`src/rtl/ram_arbiter.sv`:
```
// Two-requester round-robin arbiter in front of a single-port RAM.
// Each transaction occupies the RAM for HOLD cycles, then reports completion with a done pulse.
module ram_arbiter #(
  parameter int unsigned ADDR_W = 6,
  parameter int unsigned HOLD   = 2
) (
  input  logic              clk,
  input  logic              rst,
  input  logic              req0,
  input  logic              req1,
  input  logic              we0,
  input  logic              we1,
  input  logic [ADDR_W-1:0] addr0,
  input  logic [ADDR_W-1:0] addr1,
  input  logic [15:0]       wdata0,
  input  logic [15:0]       wdata1,
  output logic              gnt0,
  output logic              gnt1,
  output logic              done0,
  output logic              done1,
  output logic [15:0]       rdata,
  output logic [ADDR_W-1:0] ram_addr,
  output logic [15:0]       ram_d,
  output logic              ram_r,
  output logic              ram_w,
  input  logic [15:0]       ram_o
);

  typedef enum logic [1:0] {
    StIdle,
    StAccess,
    StDone
  } state_e;

  // Counter runs HOLD-1 down to 0; 0 marks the last ACCESS cycle.
  localparam logic [3:0] CntLoad = 4'(HOLD - 1);

  state_e              r_state;
  state_e              w_state_next;
  logic                r_sel;
  logic                r_ptr;
  logic [3:0]          r_cnt;
  logic                r_we;
  logic [ADDR_W-1:0]   r_addr;
  logic [15:0]         r_wdata;
  logic [15:0]         r_rdata;

  logic                w_start;
  logic                w_pick;
  logic                w_last;
  logic                w_access;
  logic                w_first;

  assign w_start  = req0 | req1;
  // A lone requester wins outright; the pointer only breaks ties.
  assign w_pick   = (req0 && req1) ? r_ptr : req1;
  assign w_last   = (r_cnt == 4'd0);
  assign w_access = (r_state == StAccess);
  assign w_first  = w_access && (r_cnt == CntLoad);

  always_comb begin
    w_state_next = r_state;
    case (r_state)
      StIdle:   if (w_start) w_state_next = StAccess;
      StAccess: if (w_last) w_state_next = StDone;
      StDone:   w_state_next = StIdle;
      default:  w_state_next = StIdle;
    endcase
  end

  always_comb begin
    gnt0     = w_first && !r_sel;
    gnt1     = w_first && r_sel;
    done0    = (r_state == StDone) && !r_sel;
    done1    = (r_state == StDone) && r_sel;
    ram_w    = w_access && r_we;
    ram_r    = w_access && !r_we;
    ram_addr = r_addr;
    ram_d    = r_wdata;
    rdata    = r_rdata;
  end

  always_ff @(posedge clk or posedge rst) begin
    if (rst) begin
      r_state <= StIdle;
      r_sel   <= 1'b0;
      r_ptr   <= 1'b0;
      r_cnt   <= 4'd0;
      r_we    <= 1'b0;
      r_addr  <= '0;
      r_wdata <= 16'h0000;
      r_rdata <= 16'h0000;
    end else begin
      r_state <= w_state_next;
      case (r_state)
        StIdle: begin
          if (w_start) begin
            r_sel   <= w_pick;
            r_cnt   <= CntLoad;
            r_we    <= w_pick ? we1 : we0;
            r_addr  <= w_pick ? addr1 : addr0;
            r_wdata <= w_pick ? wdata1 : wdata0;
          end
        end
        StAccess: begin
          if (w_last) begin
            if (!r_we) r_rdata <= ram_o;
          end else begin
            r_cnt <= r_cnt - 4'd1;
          end
        end
        StDone: r_ptr <= ~r_sel;
        default: ;
      endcase
    end
  end

endmodule

```
`config.mk`:
```
export PLATFORM = ihp-sg13g2
export DESIGN_NAME = ram_arbiter
export DESIGN_NICKNAME = d
export VERILOG_FILES = /design/src/rtl/ram_arbiter.sv
export SDC_FILE = /design/constraint.sdc
export NUM_CORES = 1
export LEC_CHECK = 0
export ABC_CLOCK_PERIOD_IN_PS = 1900
export BUFFER_PORTS_ARGS = -buffer_cell sg13g2_buf_2
export CAP_MARGIN = 20
export CORE_MARGIN = 25
export CORE_UTILIZATION = 50
export DETAILED_ROUTE_END_ITERATION = 8
export PLACE_DENSITY = 0.85
export SLEW_MARGIN = 15
export SYNTH_ARGS = -nofsm -noshare
export SYNTH_HDL_FRONTEND = slang
export SYNTH_SLANG_ARGS = --single-unit
```
`constraint.sdc`:
```
create_clock -name clk -period 1.9 [get_ports clk]
set_input_delay 0.095 -clock clk [delete_from_list [all_inputs] [get_ports clk]]
set_output_delay 0.095 -clock clk [all_outputs]
set_load 0.03 [all_outputs]
```
`ihp-sg13g2_excerpts/config.mk`:
```
# Some lines of ihp-sg13g2/config.mk
# A value set with ?= is a default, which the design's own settings replace.
export DONT_USE_CELLS += \
sg13g2_lgcp_1 \
sg13g2_sighold \
sg13g2_slgcp_1 \
sg13g2_dfrbp_2
export CORE_MARGIN ?= 17.5
export PLACE_DENSITY ?= 0.65
export MIN_ROUTING_LAYER    ?= Metal2
export MAX_ROUTING_LAYER    ?= Metal5
```
`ihp-sg13g2_excerpts/tech.lef`:
```
# Some lines of ihp-sg13g2/lef/sg13g2_tech.lef
LAYER Metal1
  TYPE ROUTING ;
  DIRECTION HORIZONTAL ;
  PITCH 0.42 ;
  WIDTH 0.16 ;
END Metal1
LAYER Metal2
  TYPE ROUTING ;
  DIRECTION VERTICAL ;
  PITCH 0.48 ;
  WIDTH 0.20 ;
END Metal2
LAYER Metal3
  TYPE ROUTING ;
  DIRECTION HORIZONTAL ;
  PITCH 0.42 ;
  WIDTH 0.20 ;
END Metal3
LAYER Metal4
  TYPE ROUTING ;
  DIRECTION VERTICAL ;
  PITCH 0.48 ;
  WIDTH 0.20 ;
END Metal4
LAYER Metal5
  TYPE ROUTING ;
  DIRECTION HORIZONTAL ;
  PITCH 0.42 ;
  WIDTH 0.20 ;
END Metal5
# Some lines of ihp-sg13g2/lef/sg13g2_stdcell.lef
SITE CoreSite
  CLASS CORE ;
  SIZE 0.48 BY 3.78 ;
END CoreSite
```
`ihp-sg13g2_excerpts/setRC.tcl`:
```
# Some lines of ihp-sg13g2/setRC.tcl
# Resistance in kohm and capacitance in pF, per um of wire. Final timing uses extracted values instead.
set_layer_rc -layer Metal2 -resistance 2.53519E-03 -capacitance 1.69121E-04
set_layer_rc -layer Metal3 -resistance 1.54329E-03 -capacitance 1.82832E-04
set_layer_rc -layer Metal4 -resistance 6.31424E-04 -capacitance 1.66454E-04
set_layer_rc -layer Metal5 -resistance 6.84051E-04 -capacitance 8.57431E-05
set_wire_rc -signal -resistance 2.07259E-03 -capacitance 1.73072E-04
set_wire_rc -clock -resistance 2.48603E-03 -capacitance 1.44812E-04
```
`ihp-sg13g2_excerpts/cells.lib`:
```
/* Parts of the Liberty data used for synthesis and timing (excerpt, values as in the source). It
   holds, for a selection of cell families, the type with the most instances after synthesis of the
   first run. Some cells of the worst setup path after layout of the first run are included. Delay
   tables are given for some arcs of that path. Where several tables fit an arc's edges, the slowest
   sets its delay; tables that set no delay on this path are left out. The other tables are samples,
   cut to their first index points. Other cells, attributes and tables are omitted. */
/* ihp-sg13g2/lib/sg13g2_stdcell_typ_1p20V_25C.lib */
library (sg13g2_stdcell_typ_1p20V_25C) {
  delay_model : table_lookup;
  capacitive_load_unit (1,pf);
  leakage_power_unit : "1pW";
  time_unit : "1ns";
  voltage_unit : "1V";
  nom_temperature : 25;
  nom_voltage : 1.2;
  operating_conditions (sg13g2_stdcell_typ_1p20V_25C) {
    process : 1;
    temperature : 25;
    voltage : 1.2;
  }
  power_lut_template (POWER_7x7ds1) {
    variable_1 : input_transition_time;
    variable_2 : total_output_net_capacitance;
  }
  lu_table_template (TIMING_DELAY_7x7ds1) {
    variable_1 : input_net_transition;
    variable_2 : total_output_net_capacitance;
  }
  power_lut_template (passive_POWER_7x1ds1) {
    variable_1 : input_transition_time;
  }
  cell (sg13g2_a22oi_1) {
    area : 10.8486;
    cell_leakage_power : 138.865;
    pin (Y) {
      direction : "output";
      function : "!((A1*A2)+(B1*B2))";
      internal_power () {
        related_pin : "B2";
        rise_power (POWER_7x7ds1) {
          index_1 ("0.0186, 0.0966");
          index_2 ("0.001, 0.0234");
          values ( \
            "0.00281697, 0.00308297", \
            "0.0025287, 0.00283682" \
          );
        }
      }
    }
    pin (A1) {
      direction : "input";
      capacitance : 0.00310361;
      rise_capacitance : 0.00308057;
      fall_capacitance : 0.00312665;
    }
    pin (A2) {
      direction : "input";
      capacitance : 0.00309569;
      rise_capacitance : 0.00314706;
      fall_capacitance : 0.00304433;
    }
    pin (B1) {
      direction : "input";
      capacitance : 0.00303787;
      rise_capacitance : 0.00317505;
      fall_capacitance : 0.0029007;
    }
    pin (B2) {
      direction : "input";
      capacitance : 0.00301539;
      rise_capacitance : 0.00307879;
      fall_capacitance : 0.002952;
    }
  }
  cell (sg13g2_buf_1) {
    area : 7.2576;
    pin (X) {
      direction : "output";
      function : "A";
      timing () {
        related_pin : "A";
        timing_sense : positive_unate;
        timing_type : combinational;
        cell_rise (TIMING_DELAY_7x7ds1) {
          index_1 ("0.0186, 0.0966, 0.174, 0.3294, 0.6408, 1.263, 2.5074");
          index_2 ("0.001, 0.0234, 0.039, 0.0648, 0.108, 0.18, 0.3");
          values ( \
            "0.0497009, 0.115315, 0.158891, 0.230819, 0.350969, 0.551218, 0.884669", \
            "0.0829743, 0.149228, 0.192875, 0.26469, 0.385024, 0.585176, 0.91895", \
            "0.103788, 0.170779, 0.214343, 0.286279, 0.406452, 0.606907, 0.940268", \
            "0.132908, 0.202704, 0.246186, 0.317797, 0.437829, 0.63809, 0.971759", \
            "0.172056, 0.249008, 0.292117, 0.363637, 0.483223, 0.683356, 1.01661", \
            "0.224761, 0.315172, 0.358203, 0.429152, 0.5489, 0.747993, 1.08054", \
            "0.295565, 0.406667, 0.45348, 0.525325, 0.64542, 0.845755, 1.1786" \
          );
        }
      }
    }
    pin (A) {
      direction : "input";
      capacitance : 0.00226339;
      rise_capacitance : 0.00229273;
      fall_capacitance : 0.00223405;
    }
  }
  cell (sg13g2_dfrbpq_1) {
    area : 48.9888;
    cell_leakage_power : 510.516;
    pin (Q) {
      direction : "output";
      function : "IQ";
    }
    pin (CLK) {
      direction : "input";
      capacitance : 0.00276968;
      rise_capacitance : 0.00296935;
      fall_capacitance : 0.00253673;
      internal_power () {
        rise_power (passive_POWER_7x1ds1) {
          index_1 ("0.0186, 0.0966, 0.174");
          values ( \
            "0.0110468, 0.0106605, 0.0106869" \
          );
        }
      }
    }
    pin (D) {
      direction : "input";
      capacitance : 0.00141962;
      rise_capacitance : 0.00140953;
      fall_capacitance : 0.00142972;
    }
    pin (RESET_B) {
      direction : "input";
      capacitance : 0.00508666;
      rise_capacitance : 0.00509659;
      fall_capacitance : 0.00507838;
    }
    ff (IQ,IQN) {
      clear : "RESET_B'";
      clocked_on : "CLK";
      next_state : "D";
    }
  }
  cell (sg13g2_inv_1) {
    area : 5.4432;
    cell_leakage_power : 63.0032;
    pin (Y) {
      direction : "output";
      function : "!(A)";
    }
    pin (A) {
      direction : "input";
      capacitance : 0.00286745;
      rise_capacitance : 0.0029192;
      fall_capacitance : 0.00281571;
    }
  }
  cell (sg13g2_mux2_1) {
    area : 18.144;
    pin (X) {
      direction : "output";
      function : "(!S*A0)+(S*A1)";
      timing () {
        related_pin : "S";
        timing_sense : negative_unate;
        timing_type : combinational;
        when : "(A0 * !A1)";
        cell_fall (TIMING_DELAY_7x7ds1) {
          index_1 ("0.0186, 0.0966, 0.174, 0.3294, 0.6408, 1.263, 2.5074");
          index_2 ("0.001, 0.0234, 0.039, 0.0648, 0.108, 0.18, 0.3");
          values ( \
            "0.138607, 0.204684, 0.240811, 0.299048, 0.395457, 0.555442, 0.821987", \
            "0.171992, 0.237997, 0.274246, 0.332492, 0.428918, 0.58914, 0.855724", \
            "0.193266, 0.259153, 0.295551, 0.353757, 0.450214, 0.610351, 0.876965", \
            "0.223782, 0.289763, 0.326061, 0.384371, 0.480781, 0.640974, 0.90745", \
            "0.268417, 0.334422, 0.370815, 0.429111, 0.525507, 0.685743, 0.952196", \
            "0.330238, 0.396961, 0.433315, 0.491585, 0.588106, 0.748273, 1.01484", \
            "0.412935, 0.481315, 0.517845, 0.576458, 0.672935, 0.833431, 1.0999" \
          );
        }
      }
    }
    pin (A0) {
      direction : "input";
      capacitance : 0.00278055;
      rise_capacitance : 0.00282301;
      fall_capacitance : 0.00273808;
    }
    pin (A1) {
      direction : "input";
      capacitance : 0.00288461;
      rise_capacitance : 0.0029269;
      fall_capacitance : 0.00284232;
    }
    pin (S) {
      direction : "input";
      capacitance : 0.00505031;
      rise_capacitance : 0.00509659;
      fall_capacitance : 0.00500403;
    }
  }
  cell (sg13g2_nand2_1) {
    area : 7.2576;
    cell_leakage_power : 81.2456;
    pin (Y) {
      direction : "output";
      function : "!(A*B)";
    }
    pin (A) {
      direction : "input";
      capacitance : 0.00288593;
      rise_capacitance : 0.00292764;
      fall_capacitance : 0.00284422;
    }
    pin (B) {
      direction : "input";
      capacitance : 0.00297812;
      rise_capacitance : 0.00309603;
      fall_capacitance : 0.0028602;
    }
  }
}
```
# == After elaboration in Yosys (flattened, before gate mapping) ==
# Index checks and enable logic that the tools add are counted.
# totals
latch_bits,0
romBits,0
reg_bits,47
output_inout_bits,44
mem_count,0
ramBits,0
# classes
reduce_logical,17
bitwise,3
n_shift,0
eq_ne,6
magnitude_cmp,0
n_div,0
n_addsub,1
n_mux,10
multipliers,0
# op_table
operator,n
two-way mux 16 bit,1
logical AND 1 bit,8
two-way mux 4 bit,2
case mux 4 bit (2 select lines),1
two-way mux 6 bit,1
inequality test 2 bit (second input constant),3
AND reduction 3 bit,2
equality test 4 x 1 -> 1 bit (second input constant),1
logical NOT 4 bit,1
two-way mux 2 bit,2
case mux 2 bit (2 select lines),1
AND reduction 2 bit,2
subtractor 4 x 1 -> 4 bit (second input constant),1
equality test 2 x 1 -> 1 bit (second input constant),1
equality test 2 bit (second input constant),1
logical NOT 1 bit,2
logical NOT 2 bit,1
two-way mux 1 bit,2
inverter 1 bit,2
nonzero test 2 bit,1
bitwise OR 1 bit,1

# == Longest topological paths before layout ==
# Gate-level depths: netlist of the first run.
# logic_depth
depth_word,3
ltp_mapped,6

# == Least setup slack after synthesis of the first run ==
# Ideal clock, no wire load.
# synth_path
path_kind,flip-flop to flip-flop
from,register r_cnt[1]
to,"register r_rdata[0], in the netlist rdata[0]"
required_time_ps,1778
arrival_ps,874
path_stages_with_launch,7
slack_ps,904
path_buffers,2
setup_ps,122
path_cell_list,dfrbpq_1 -> nor4_2 -> and2_1 -> and2_2 -> buf_8 -> buf_16 -> mux2_1
# synth_between
elab_chain_len,2
# synth_lines
item,line,rtl
start: declaration,42,logic [3:0] r_cnt;
start signal: assignment,99,r_cnt <= CntLoad;
start signal: assignment,109,r_cnt <= r_cnt - 4'd1;
logical NOT 4 bit,57,assign w_last = (r_cnt == 4'd0);
AND reduction 3 bit (no line),-,
end signal: assignment,107,if (!r_we) r_rdata <= ram_o;
end: declaration,46,logic [15:0] r_rdata;
# No other way between the ends.
# A chain may end at the register's enable or synchronous reset.

# == Worst setup path in the final report of the first run ==
# layout_path
from,register r_cnt[1]
to,"register r_rdata[1], in the netlist rdata[1]"
# Same word-level chain as after synthesis.

# == Use of the excerpt's cells after synthesis of the first run ==
# synth_cell_usage
cell,n,total_area_um2
dfrbpq_1,47,2302.5
inv_1,26,141.5
a22oi_1,24,260.4
nand2_1,24,174.2
mux2_1,11,199.6
buf_1,9,65.3
types not in the excerpt (17),66,731.2
all cells,207,3874.7

# == Slew, load and delay along the final worst setup path of the first run ==
# Extracted parasitics: loads include the wires, and delays are computed at the effective capacitance, not at the whole load.
# layout_path_start
path_kind,flip-flop to flip-flop
launch_clk_at_ns,0.2248
# layout_path_arcs
cell,arc,edges,input_wire_delay_ns,input_slew_ns,fanout,load_pF,cell_delay_ns,t_out_ns
dfrbpq_1,CLK->Q,rise->fall,0.0000,0.0436,6,0.0263,0.2273,0.4522
nor4_2,A->Y,fall->rise,0.0005,0.0864,2,0.0078,0.1742,0.6268
and2_1,B->X,rise->rise,0.0000,0.1315,2,0.0066,0.1288,0.7556
and2_2,B->X,rise->rise,0.0000,0.0415,2,0.0057,0.1042,0.8599
buf_1,A->X,rise->rise,0.0000,0.0324,8,0.0587,0.2194,1.0793
mux2_1,S->X,rise->fall,0.0008,0.2433,1,0.0092,0.2311,1.3112
# layout_path_end
arrival_ns,1.3114
required_time_ns,2.0065
slack_ns,0.6952

==> flow_summary.rst, run 1 <==
.. list-table::
   :header-rows: 1

   * - Metric
     - Value
   * - Total length of routed wires
     - between 9 and 10 mm
   * - Synth Warn #
     - 1
   * - Global placer's final weighted congestion
     - 0.544
   * - Most frequent cells in the layout
     - 109 x buf_2, 47 x dfrbpq_1, 27 x inv_1
   * - Total negative setup slack
     - 0 ps
   * - Net count reported at finish
     - roughly 400
   * - Clock tree buffer depth
     - 2
   * - Final hold vios
     - 0
   * - Maximum fanout along the worst path
     - 8
   * - Number of fill cells
     - between 300 and 400
   * - Clock-pin slew reported for the worst setup and hold paths after clock tree synthesis
     - about 40 ps
   * - Max-fanout violation count
     - 0
   * - Mean instance size in the synthesized netlist
     - between 15 and 20 sq um
   * - Vias after detailed routing
     - between 1500 and 2000
   * - Iteration-0 DRC count of the detailed router
     - 74
   * - Drt wl/cell
     - 27.6 um
   * - Number of antenna violations at the first check in global routing
     - 0
   * - Leakage power of the design
     - roughly 180 nW
   * - CP Launch Type
     - flip-flop
   * - Required arrival time at the worst endpoint
     - between 2000 and 2500 ps
   * - Number of I/O pins
     - 110
   * - First-pass GRT wire length
     - 13.8 mm
   * - Clock H-tree levels
     - 3
   * - Die Ht
     - roughly 140 um
   * - Post-synthesis instance area
     - about 3900 sq um
   * - Final critical path time including I/O delays and setup
     - ~1200 ps
   * - Final Setup Violations
     - 0
   * - Hold path endpoint
     - ram_addr[2]
   * - Grt ovf
     - 0
   * - FMAX
     - 830 MHz
   * - Leading cell type in the layout, fill and taps excluded
     - buf_2
   * - Min-Delay Path Depth
     - 3
   * - Peak supply drop
     - 6260 uV
   * - Number of tap cells added at floorplan
     - 0
   * - Number of core rows
     - 22
   * - Initial DRT Pass Iterations
     - 4
   * - Worst stage delay on the critical path
     - 230 ps
   * - Total of cells resized after clock tree synthesis
     - 0
   * - Post-route ant nets
     - 0
   * - Worst reg2reg setup slack
     - approximately 700 ps
   * - Core area
     - around 7300 sq um
   * - Number of buffers added to fix hold violations after cts
     - 0
   * - Tot GR Track Use
     - 0.0654
   * - Crit path DAT
     - approximately 1300 ps
   * - Cell with the largest stage delay on the worst path
     - dfrbpq_1
   * - Setup slack at placement
     - 733 ps
   * - P per Cell Area
     - around 790 nW/um^2
   * - Worst Reg-to-Reg Cells
     - 5
   * - R2r endpoint
     - rdata[1]
   * - TritonCTS buffer count
     - 9
   * - Port-buffer cells
     - between 100 and 150
   * - Die extent in x
     - between 100 and 150 um
   * - Area growth from synthesis to layout
     - 29.6%
   * - Worst Setup End Kind
     - flip-flop
   * - Root buf cell
     - buf_4
   * - Start-to-end type of the worst setup path
     - flip-flop to flip-flop
   * - Unrepaired setup endpoints after global routing
     - no
   * - Result of the run
     - finished clean
   * - Reg2Reg Launch Point
     - r_cnt[1]
   * - Estimated wirelength of the detail-placed design
     - 7.94 mm
   * - Post-synthesis sequential element count
     - 47
   * - Timing startpoint of the critical path
     - r_cnt[1]
   * - Detailed-route DRC error count
     - 0
   * - Portion of the clock cycle consumed by the worst path in the final layout
     - 0.634
   * - Max-cap viol count
     - 0
   * - Number of antenna repair diodes
     - 0
   * - Post-CTS Setup Repair Bufs
     - 0
   * - Slew margin rel.
     - 0.903
   * - Clock net sink count
     - 47
   * - Setup slack after layout
     - around 700 ps
   * - Number of vias per cell after detailed routing
     - around 5.6
   * - Via count of the first global-routing pass
     - about 2000
   * - Clock skew after layout
     - between 7 and 8 ps
   * - Worst-margin pin slew
     - 243 ps
   * - Number of nets in the synthesized netlist
     - 273
   * - Initial core utilization
     - 0.533
   * - Maximum number of pins on one net before global-route repair
     - 9
   * - Final count of pins violating max slew
     - 0
   * - Synth unique cells
     - 23
   * - Worst-Skew Late Latency
     - 230 ps
   * - Portion of the post-synthesis area used by sequential elements
     - 0.594
   * - Layout cell share with drive strength beyond 1
     - 0.380
   * - Clock tree from TritonCTS
     - done
   * - Sequence of cells on the critical path
     - nor4_2, and2_1, and2_2, buf_1, mux2_1
   * - Die area
     - between 15000 and 20000 sq um
   * - Synthesized instance count
     - just over 200
   * - Total Power Consumption
     - between 3 and 4 mW
   * - Hold_sp
     - addr0[2]
   * - Tightest Hold Check Type
     - input port to flip-flop
-- sequential cells by signal (all words and copies together), names as in the netlist --
register and count:
r_cnt 4, r_ptr 1, r_sel 1, r_state 2, r_we 1, ram_addr 6, ram_d 16, rdata 16
-- area by class of cell --
cell class | count | area [sq um] | share of cell area
Clock buffer | 9 | 131 | 0.0260
Clock inverter | 1 | 5.44 | 0.00108
Inverter | 26 | 142 | 0.0282
Multi-Input combinational cell | 121 | 1280 | 0.255
Sequential cell | 47 | 2300 | 0.458
Timing Repair Buffer | 133 | 1160 | 0.232
-- worst max-delay path, delay by kind of cell (launching register included) --
family                 cells  cell delay [ps]
DFF                        1              230
and+or+nand+nor            3              400
muxes                      1              230
buffers and inverters      1              220
-- metrics by stage --
stage	util	cell area, sq um	hold WS [ps]	instances
2_1_floorplan	-	3880	199	207
3_3_place_gp	0.673	4890	266	327
3_5_place_dp	0.673	4890	269	327
4_1_cts	0.691	5020	24.7	337
5_1_grt	0.691	5020	15.0	337
6_report	0.691	5020	34.0	337
-- synth_stat cells --
library cell  number  area, sq um
nand2_1           24          174
or4_2              1         16.3
and2_1             4         36.3
nor3_1             1         9.07
nand2b_1           4         36.3
a21oi_1           23          209
a22oi_1           24          260
and3_1             1         12.7
nor2_1             8         58.1
mux2_2             6          120
nand3_1            4         36.3
buf_1              9         65.3
buf_16             1         45.4
dfrbpq_1          47         2300
nor2b_1            2         18.1
inv_1             26          142
and2_2             1         10.9
buf_2              2         18.1
or3_2              1         14.5
o21ai_1            5         45.4
buf_8              1         23.6
mux2_1            11          200
nor4_2             1         21.8
-- report_power, final --
part / internal [mW] / switching [mW]
registers: 1.96 / 0.154
clock network: 0.176 / 0.201
logic: 0.592 / 0.892
total: 2.73 / 1.25
-- worst max-delay path by stage --
stage | end | slack (ps)
3_5_place_dp | rdata[1] | 730
2_1_floorplan | r_cnt[0] | 780
3_3_place_gp | rdata[11] | 760
6_report | rdata[1] | 700
5_1_grt | rdata[1] | 610
4_1_cts | rdata[1] | 700
-- layer usage --
layer   wire length, um  vias up  global-route usage
Metal5                0        -                   0
Metal3             3850       38              0.0976
Metal4              171        0                   0
Metal2             5270      842               0.172
Metal1                -      998                   -
-- cell families (layout without fill, tap and decap cells) --
| logic type | after synthesis | after routing | synth area share |
|---|---|---|---|
| multiplexers | 17 | 17 | 0.0824 |
| AND/OR/NAND/NOR | 52 | 52 | 0.115 |
| flip-flops | 47 | 47 | 0.594 |
| AO/OA/AOI/OAI | 52 | 52 | 0.133 |
| buffers and inverters | 39 | 169 | 0.0759 |
Note: power is estimated with default switching activity, not from simulation.
==> inputs of run 2 (changes only) <==
--- a/config.mk
+++ b/config.mk
@@ -5,13 +5,13 @@
 export SDC_FILE = /design/constraint.sdc
 export NUM_CORES = 1
 export LEC_CHECK = 0
-export ABC_CLOCK_PERIOD_IN_PS = 1900
+export ABC_CLOCK_PERIOD_IN_PS = 1020
 export BUFFER_PORTS_ARGS = -buffer_cell sg13g2_buf_2
 export CAP_MARGIN = 20
 export CORE_MARGIN = 25
-export CORE_UTILIZATION = 50
+export CORE_UTILIZATION = 43
 export DETAILED_ROUTE_END_ITERATION = 8
-export PLACE_DENSITY = 0.85
+export PLACE_DENSITY = 0.77
 export SLEW_MARGIN = 15
 export SYNTH_ARGS = -nofsm -noshare
 export SYNTH_HDL_FRONTEND = slang
==> constraint.sdc (replaced) <==
create_clock -name clk -period 1.02 [get_ports clk]
set_input_delay 0.051 -clock clk [delete_from_list [all_inputs] [get_ports clk]]
set_output_delay 0.051 -clock clk [all_outputs]
set_load 0.03 [all_outputs]
==> run 2 against run 1 <==
  * Setup slack lost 690 ps
  * Core utilization shrank 0.30 points
  * Largest power group unchanged
  * Clock skew shrank 0.61 ps
  * Global-route usage grew 0.11 points
  * Non-clock buffer count grew 52
  * Sequential share of layout area shrank 6.5 points
  * Sequential power grew 87%
  * Die area grew 10%
==> flow_summary.rst, run 2 (same netlist as run 1, synthesis figures left out) <==
.. list-table::
   :header-rows: 1

   * - Metric
     - Value
   * - CP Launch Type
     - flip-flop
   * - Die extent in x
     - 145 um
   * - Worst stage delay on the critical path
     - approximately 200 ps
   * - Most frequent cells in the layout
     - 120 x buf_2, 43 x dfrbpq_1, 31 x dlygate4sd3_1, 26 x inv_1
   * - Worst-Skew Late Latency
     - 230 ps
   * - Net count reported at finish
     - 456
   * - Number of tap cells added at floorplan
     - 0
   * - Max-cap viol count
     - 0
   * - Maximum fanout along the worst path
     - 2
   * - Final critical path time including I/O delays and setup
     - roughly 1000 ps
   * - Result of the run
     - finished clean
   * - Peak supply drop
     - roughly 9400 uV
   * - Max-fanout violation count
     - 0
   * - Grt ovf
     - 0
   * - Vias after detailed routing
     - roughly 2100
   * - Initial core utilization
     - 0.454
   * - Clock skew after layout
     - ~6.4 ps
   * - Final hold vios
     - 0
   * - Detailed-route DRC error count
     - 0
   * - Maximum number of pins on one net before global-route repair
     - 9
   * - Highest metal layer with signal wires
     - Metal5
   * - Leading cell type in the layout, fill and taps excluded
     - buf_2
   * - Number of vias per cell after detailed routing
     - 5.28
   * - Metal4 wire length
     - slightly below 300 um
   * - Area growth from synthesis to layout
     - 51.6%
   * - Clock H-tree levels
     - 3
   * - Required arrival time at the worst endpoint
     - about 970 ps
   * - Clock tree from TritonCTS
     - done
   * - Post-route ant nets
     - 0
   * - Worst-margin pin slew
     - roughly 200 ps
   * - Slew margin rel.
     - 0.918
   * - Drt wl/cell
     - 27.3 um
   * - Crit path DAT
     - around 970 ps
   * - Number of fill cells
     - approximately 410
   * - Worst hold slack after final layout
     - 16.3 ps
   * - Cell count after placement
     - about 340
   * - Global placer's final weighted congestion
     - 0.562
   * - TritonCTS buffer count
     - 9
   * - P per Cell Area
     - around 1300 nW/um^2
   * - Via count of the first global-routing pass
     - 2142
   * - Estimated wirelength of the detail-placed design
     - approximately 8 mm
   * - Crit path max-delay family
     - simple AND/OR/NAND/NOR gates
   * - Layout cell share with drive strength beyond 1
     - 0.406
   * - Clock net sink count
     - 47
   * - Cell with the largest stage delay on the worst path
     - dfrbpq_2
   * - Buffer and inverter count on the worst path
     - 2
   * - Sequence of cells on the critical path
     - buf_8, nor3_2, nand3_1, nor2_1, buf_2
   * - Core area
     - approximately 8500 sq um
   * - Unrepaired setup endpoints after global routing
     - yes
   * - Final std cells w/o fill
     - 389
   * - Tot GR Track Use
     - 0.0665
   * - Number of core rows
     - 24
   * - Tightest Hold Check Type
     - input port to flip-flop
   * - Portion of the clock cycle consumed by the worst path in the final layout
     - 0.999
   * - Root buf cell
     - buf_4
   * - Start-to-end type of the worst setup path
     - flip-flop to output pin
   * - Iteration-0 DRC count of the detailed router
     - approximately 210
   * - Total length of routed wires
     - about 11 mm
   * - Worst Setup End Kind
     - output pin
   * - Port-buffer cells
     - roughly 110
   * - Number of antenna repair diodes
     - 0
   * - Post-route Metal2 wirelength
     - 6.19 mm
   * - Final Setup Violations
     - 0
   * - FMAX
     - between 900 and 1000 MHz
   * - First-pass GRT wire length
     - approximately 15 mm
   * - Initial DRT Pass Iterations
     - 4
   * - Number of antenna violations at the first check in global routing
     - 0
   * - Clock-pin slew reported for the worst setup and hold paths after clock tree synthesis
     - approximately 50 ps
   * - Die area
     - between 20000 and 25000 sq um
   * - Metal3 WL post-DR
     - 4.15 mm
   * - Worst reg2reg setup slack
     - ~10 ps
   * - Final count of pins violating max slew
     - 0
   * - Number of I/O pins
     - 110
   * - Clock tree buffer depth
     - 2
   * - Leakage power of the design
     - ~220 nW
   * - Die Ht
     - between 100 and 150 um
run 2: cell count changes in the layout (fill, tap and decap cells not counted), sizes merged:
cell	change
buf	+21
dlygate4sd3	+31
run 2: path summary, 6_finish.rpt:
check | startpoint | to | cells after the start
min in group asynchronous | rst | rdata[2] | 3
worst max-delay path | r_cnt[1] | gnt1 | 5
worst min register to register | ram_d[3] | ram_d[3] | 2
max in group asynchronous | rst | ram_d[1] | 4
worst max register to register | r_cnt[1] | rdata[12] | 5
worst min-delay path | ram_o[4] | rdata[4] | 2
run 2: report_power, final:
group,internal (mW),switching [mW]
Combinational,1.38,1.75
Clock,0.327,0.388
Sequential,3.65,0.290
run 2: cell type report:
cell class,count,area [sq um],share of cell area
Sequential cell,47,2310,0.393
Timing Repair Buffer,185,1990,0.338
Multi-Input combinational cell,121,1300,0.221
Inverter,26,143,0.0244
Clock buffer,9,131,0.0222
Clock inverter,1,5.44,0.000926
run 2: through the flow:
stage          setup slack, ps  utilization  total power [mW]  cell area, sq um  TNS [ps]
5_1_grt                   -111        0.688              8.20              5880      -762
3_3_place_gp              29.0        0.593              6.82              5060         0
4_1_cts                  -16.4        0.663              7.68              5660     -30.4
6_report                 0.703        0.688              7.79              5880         0
3_5_place_dp             -3.64        0.593              6.88              5060     -10.8
2_1_floorplan             23.7            -              5.77              3880         0
run 2: routing by layer:
layer,GRT usage,vias to the layer above
Metal3,0.0959,44
Metal5,0,-
Metal1,-,1107
Metal2,0.180,901
Metal4,0,2
run 2: what timing repair did:
| action | 4_1_cts | 5_1_grt |
|---|---|---|
| resized for setup | 9 | 13 |
| endpoints found under the setup margin | 10 | 24 |
| pin swaps | 3 | 4 |
| hold endpoints to repair | 25 | 6 |
| setup buffers | 1 | 5 |
| hold buffers | 25 | 6 |
